<file path="src/rtl/video_pkg.sv">
// Shared video definitions: resolution defaults, colour width, the beat
// struct carried along the daisy chain and the source FSM state type.
package video_pkg;

    localparam int VIDEO_H_RES = 640;
    localparam int VIDEO_V_RES = 480;
    localparam int RGB_W       = 12;
    localparam int VIDEO_XW    = $clog2(VIDEO_H_RES);
    localparam int VIDEO_YW    = $clog2(VIDEO_V_RES);

    // One pixel beat as seen by the daisy cores and the line buffer.
    typedef struct packed {
        logic [VIDEO_XW-1:0] x;
        logic [VIDEO_YW-1:0] y;
        logic                sof;
        logic                eol;
        logic                eof;
        logic [RGB_W-1:0]    rgb;
    } pixel_beat_t;

    typedef enum logic {
        SRC_IDLE,
        SRC_STREAM
    } src_state_t;

endpackage

</file>
<file path="src/rtl/video_xy_counter.sv">
// Raster x/y counter: clear to the origin, advance one pixel per enable,
// wrap at the end of each line and frame, and decode the position tags.
module video_xy_counter
    import video_pkg::*;
#(
    parameter int H_RES = VIDEO_H_RES,
    parameter int V_RES = VIDEO_V_RES,
    localparam int XW = $clog2(H_RES),
    localparam int YW = $clog2(V_RES)
) (
    input  logic          clk,
    input  logic          rst,
    input  logic          clear,
    input  logic          advance,
    output logic [XW-1:0] x,
    output logic [YW-1:0] y,
    output logic          sof,
    output logic          eol,
    output logic          eof
);

    localparam logic [XW-1:0] X_LAST = XW'(H_RES - 1);
    localparam logic [YW-1:0] Y_LAST = YW'(V_RES - 1);

    logic [XW-1:0] x_q, x_d;
    logic [YW-1:0] y_q, y_d;

    // Next position: clear wins, otherwise step along the raster with wrap.
    always_comb begin
        x_d = x_q;
        y_d = y_q;
        if (clear) begin
            x_d = '0;
            y_d = '0;
        end else if (advance) begin
            if (x_q == X_LAST) begin
                x_d = '0;
                if (y_q == Y_LAST) begin
                    y_d = '0;
                end else begin
                    y_d = y_q + YW'(1);
                end
            end else begin
                x_d = x_q + XW'(1);
            end
        end
    end

    // Position registers, reset to the origin.
    always_ff @(posedge clk) begin
        if (rst) begin
            x_q <= '0;
            y_q <= '0;
        end else begin
            x_q <= x_d;
            y_q <= y_d;
        end
    end

    // Tags decode straight from the registered position.
    always_comb begin
        x   = x_q;
        y   = y_q;
        sof = (x_q == '0) && (y_q == '0);
        eol = (x_q == X_LAST);
        eof = (x_q == X_LAST) && (y_q == Y_LAST);
    end

endmodule

</file>
<file path="src/rtl/video_frame_src.sv">
// Head of the video daisy chain: waits for a display-side frame start, then
// streams one beat per pixel with valid/ready flow control.
module video_frame_src
    import video_pkg::*;
#(
    parameter int H_RES = VIDEO_H_RES,
    parameter int V_RES = VIDEO_V_RES,
    localparam int XW = $clog2(H_RES),
    localparam int YW = $clog2(V_RES)
) (
    input  logic             sys_clk,
    input  logic             sys_rst,
    input  logic             enable,
    input  logic             frame_sync,
    input  logic [RGB_W-1:0] bg_rgb,
    output logic             src_vld,
    input  logic             src_rdy,
    output logic [XW-1:0]    src_x,
    output logic [YW-1:0]    src_y,
    output logic             src_sof,
    output logic             src_eol,
    output logic             src_eof,
    output logic [RGB_W-1:0] src_rgb,
    output logic             frame_done,
    output logic             sync_miss
);

    src_state_t state_q, state_d;

    logic             start;
    logic             accept;
    logic             cnt_eof;
    logic [RGB_W-1:0] rgb_q, rgb_d;
    logic             frame_done_q, frame_done_d;
    logic             sync_miss_q, sync_miss_d;

    video_xy_counter #(
        .H_RES (H_RES),
        .V_RES (V_RES)
    ) u_xy (
        .clk     (sys_clk),
        .rst     (sys_rst),
        .clear   (start),
        .advance (accept),
        .x       (src_x),
        .y       (src_y),
        .sof     (src_sof),
        .eol     (src_eol),
        .eof     (cnt_eof)
    );

    // State register.
    always_ff @(posedge sys_clk) begin
        if (sys_rst) begin
            state_q <= SRC_IDLE;
        end else begin
            state_q <= state_d;
        end
    end

    // Next state: a frame starts only from idle; leaving happens when the eof beat is taken.
    always_comb begin
        state_d = state_q;
        start   = 1'b0;
        unique case (state_q)
            SRC_IDLE: begin
                if (frame_sync && enable) begin
                    state_d = SRC_STREAM;
                    start   = 1'b1;
                end
            end
            SRC_STREAM: begin
                if (accept && cnt_eof) begin
                    state_d = SRC_IDLE;
                end
            end
            default: state_d = SRC_IDLE;
        endcase
    end

    // Outputs decoded from state; valid depends only on the state flop.
    always_comb begin
        src_vld    = (state_q == SRC_STREAM);
        accept     = src_vld && src_rdy;
        src_eof    = cnt_eof;
        src_rgb    = rgb_q;
        frame_done = frame_done_q;
        sync_miss  = sync_miss_q;
    end

    // Colour is captured when a beat is loaded, so it holds through stalls.
    always_comb begin
        rgb_d        = rgb_q;
        frame_done_d = accept && cnt_eof;
        sync_miss_d  = frame_sync && (state_q == SRC_STREAM);
        if (start || (accept && !cnt_eof)) begin
            rgb_d = bg_rgb;
        end
    end

    // Colour and pulse registers.
    always_ff @(posedge sys_clk) begin
        if (sys_rst) begin
            rgb_q        <= '0;
            frame_done_q <= 1'b0;
            sync_miss_q  <= 1'b0;
        end else begin
            rgb_q        <= rgb_d;
            frame_done_q <= frame_done_d;
            sync_miss_q  <= sync_miss_d;
        end
    end

endmodule

</file>
<file path="config.mk">
export PLATFORM = ihp-sg13g2
export DESIGN_NAME = video_frame_src
export DESIGN_NICKNAME = d
export VERILOG_FILES = /design/src/rtl/video_pkg.sv /design/src/rtl/video_xy_counter.sv /design/src/rtl/video_frame_src.sv
export SDC_FILE = /design/constraint.sdc
export NUM_CORES = 1
export LEC_CHECK = 0
export BUFFER_PORTS_ARGS = -buffer_cell sg13g2_buf_2
export CORE_ASPECT_RATIO = 1.4
export CORE_MARGIN = 20
export CORE_UTILIZATION = 57
export CTS_BUF_LIST = sg13g2_buf_4 sg13g2_buf_8 sg13g2_buf_16
export CTS_CLUSTER_SIZE = 6
export DETAILED_ROUTE_END_ITERATION = 12
export MAX_ROUTING_LAYER = Metal4
export PLACE_DENSITY = 0.92
export SETUP_SLACK_MARGIN = 0.1
export SLEW_MARGIN = 10
export SYNTH_ARGS = -nofsm -noshare
export SYNTH_HDL_FRONTEND = slang
export SYNTH_SLANG_ARGS = --single-unit
export TNS_END_PERCENT = 30
</file>
<file path="constraint.sdc">
create_clock -name sys_clk -period 2.9 [get_ports sys_clk]
set_input_delay 0.145 -clock sys_clk [delete_from_list [all_inputs] [get_ports sys_clk]]
set_output_delay 0.145 -clock sys_clk [all_outputs]
set_load 0.005 [all_outputs]
</file>
==> metrics <==
Clk pin slew, worst setup/hold paths=0.04 ns; status=finished, final reports clean; global-route wire length before repair=9.24 mm; Metal4 wire len=106 µm; gr usage total=9.58%; input/output buffers=53; Final ANT Viol Nets=0; top cell type's share of synthesized area=52.2%; post-route worst setup slack=1.38 ns; max_slew headroom=87.5%; syn avg cell area=17.7 µm²; Final Setup Violations=0; dpl ws=1.40 ns; Power per Cell Area=232 nW/µm²; area grow syn2layout=27.4%; VDD IR-drop max=2.17 mV; highest metal used=Metal4; Final Cycle Share=52.6%; DIE AREA=13300 µm²; Synth area leader=dfrbpq_1; commonest non-fill, non-tap cells in the layout=buf_2, dfrbpq_1, tiehi, nor2b_1, nor2_1; post-CTS setup repair buffer count=0; Metal2 WL=3.36 mm; min cycle time layout=1.52 ns; Post-Syn Area=3190 µm²; hold path start=sys_rst; FMAX=0.656 GHz; Final Slew Violations=0; maximum clock path buffer count=2; Starting Density=61.0%; Hold Path Stages=2; final hold viol count=0; RSZ-0062 raised after global routing=no; first drt pass iteration count=4; max-cap viol count=0; sequential share of the synthesized area=52.2%; slew of the pin with the lowest slew margin=0.314 ns; final clock skew=0.00565 ns; CP startpoint kind=register; area of the multi-input gates=1420 µm²; layout cell share with drive strength beyond 1=23.5%; max-fanout violation count=0; # DRC=0; Crit Reg-Reg Endpoint=src_rgb[11]; final net count=294; Reg2Reg Depth=6; reg-to-reg startpoint=u_xy.x[3]; chip width=103 µm; Root Driver=buf_4; Vias/cell=4.98; IO Count=54; Metal3 WL=2.68 mm; WL/cell=21.9 µm; Critical Path End Type=register; routed via count=1398; Pwr Total=0.941 mW; gpl congestion=0.641; Worst Hold Endpoint=frame_done; synth top area cells=dfrbpq_1, mux2_1, nor2b_1, nor2_1, xnor2_1; Max FO, Critical Path=8; Crit Path Class=register to register; Skew-Pair Late Insertion Delay=0.22 ns; Post-CTS Resized=0; total wire length=6.14 mm; tap cell count=0; number of global-route vias before repair=1454; Fin Setup TNS=0 ns; critical path arrival=1.62 ns; largest net degree at the start of global routing=9; Synth Flop Type=dfrbpq_1; Iter 0 DRT Violations=80; worst min path class=input pin to register; Layout fillers=236; Util after Layout=77.7%; number of synthesized register bits=34; initial antenna violation count=0; CTS tree=done; row cnt=22; Sink Count=34; ant diodes=0; Unique masters post-synth=29; dpl hpwl=4.92 mm; Placeable Area=5230 µm²; Mapped Cells=180; H-tree depth=3; register area=1670 µm²; Hold-fix buffers, CTS=0; setup slack, reg-to-reg=1.38 ns; Data required, critical path=3.00 ns; Yosys warning count=1; Chip Height=128 µm; total gr overflow=0; TritonCTS buffer count=9; Leakage=92.9 nW; most common cell after layout, fill and taps aside=buf_2
[report_power, final]
part | switching (mW) | internal, mW | total, mW
logic | 0.0268 | 0.0331 | 0.0599
registers | 0.00502 | 0.650 | 0.655
clock network | 0.107 | 0.120 | 0.227
total | 0.139 | 0.802 | 0.941
[critical path, stage by stage, from the launching register on]
cell	delay, ns
dfrbpq_1	0.27
nand4_1	0.28
nor2_2	0.11
and4_1	0.18
o21ai_1	0.18
buf_1	0.22
mux2_1	0.17
[logic make-up (layout without fill, tap and decap cells)]
family,Yosys count,count (layout),share of synthesized area (%)
AOI/OAI and AO/OA,6,6,1.99
xor gates and xnor gates,16,16,7.29
buffers and inverters,13,81,2.90
DFF,34,34,52.2
muxes,13,13,7.40
other,1,34,0.228
and+or+nand+nor,97,97,27.9
[cell type report]
type	count	area share [%]
inverter	6	0.804
clock buffer	9	3.22
tie	34	6.07
multi-input combinational	132	35.0
timing repair buffer	60	13.1
sequential	34	41.0
clock inverter	6	0.804
[worst max-delay path by stage]
| stage | slack, ns | to | from |
|---|---|---|---|
| after floorplan | 1.65 | u_xy.y[5] | u_xy.x[4] |
| after global placement | 1.47 | src_rgb[1] | u_xy.x[3] |
| after detailed placement | 1.40 | src_rgb[11] | u_xy.x[3] |
| after CTS | 1.39 | src_rgb[11] | u_xy.x[3] |
| after global routing | 1.28 | src_rgb[1] | u_xy.x[3] |
| final | 1.38 | src_rgb[11] | u_xy.x[3] |
[synth_stat cells, drive strengths merged (2+ instances only)]
library cell and n:
nand2 11, nor2 24, a21oi 2, nor3 5
xor2 7, xnor2 9, buf 7, nor4 11
nand2b 3, nand3 7, nor2b 26, inv 6
dfrbpq 34, nand4 3, mux2 13, and4 2
or2 2, o21ai 2
[registers in the layout, indices dropped and copies added, names as in the netlist]
register	count
frame_done	1
src_rgb	12
src_vld	1
sync_miss	1
u_xy.x	10
u_xy.y	9
[stage by stage]
stage | hold slack, ns | instance area, µm² | cells
floorplan | 0.235 | 3430 | 213
global placement | 0.308 | 3900 | 266
detailed placement | 0.314 | 3900 | 266
CTS | 0.0733 | 4060 | 281
global route | 0.0627 | 4060 | 281
finish | 0.0823 | 4060 | 281
[metal layers]
layer	GRT usage [%]	vias up
Metal4	0	0
Metal3	10.4	16
Metal2	18.0	583
Metal1	-	799
Metal5	-	-
Power figures use the tool's default switching activity.
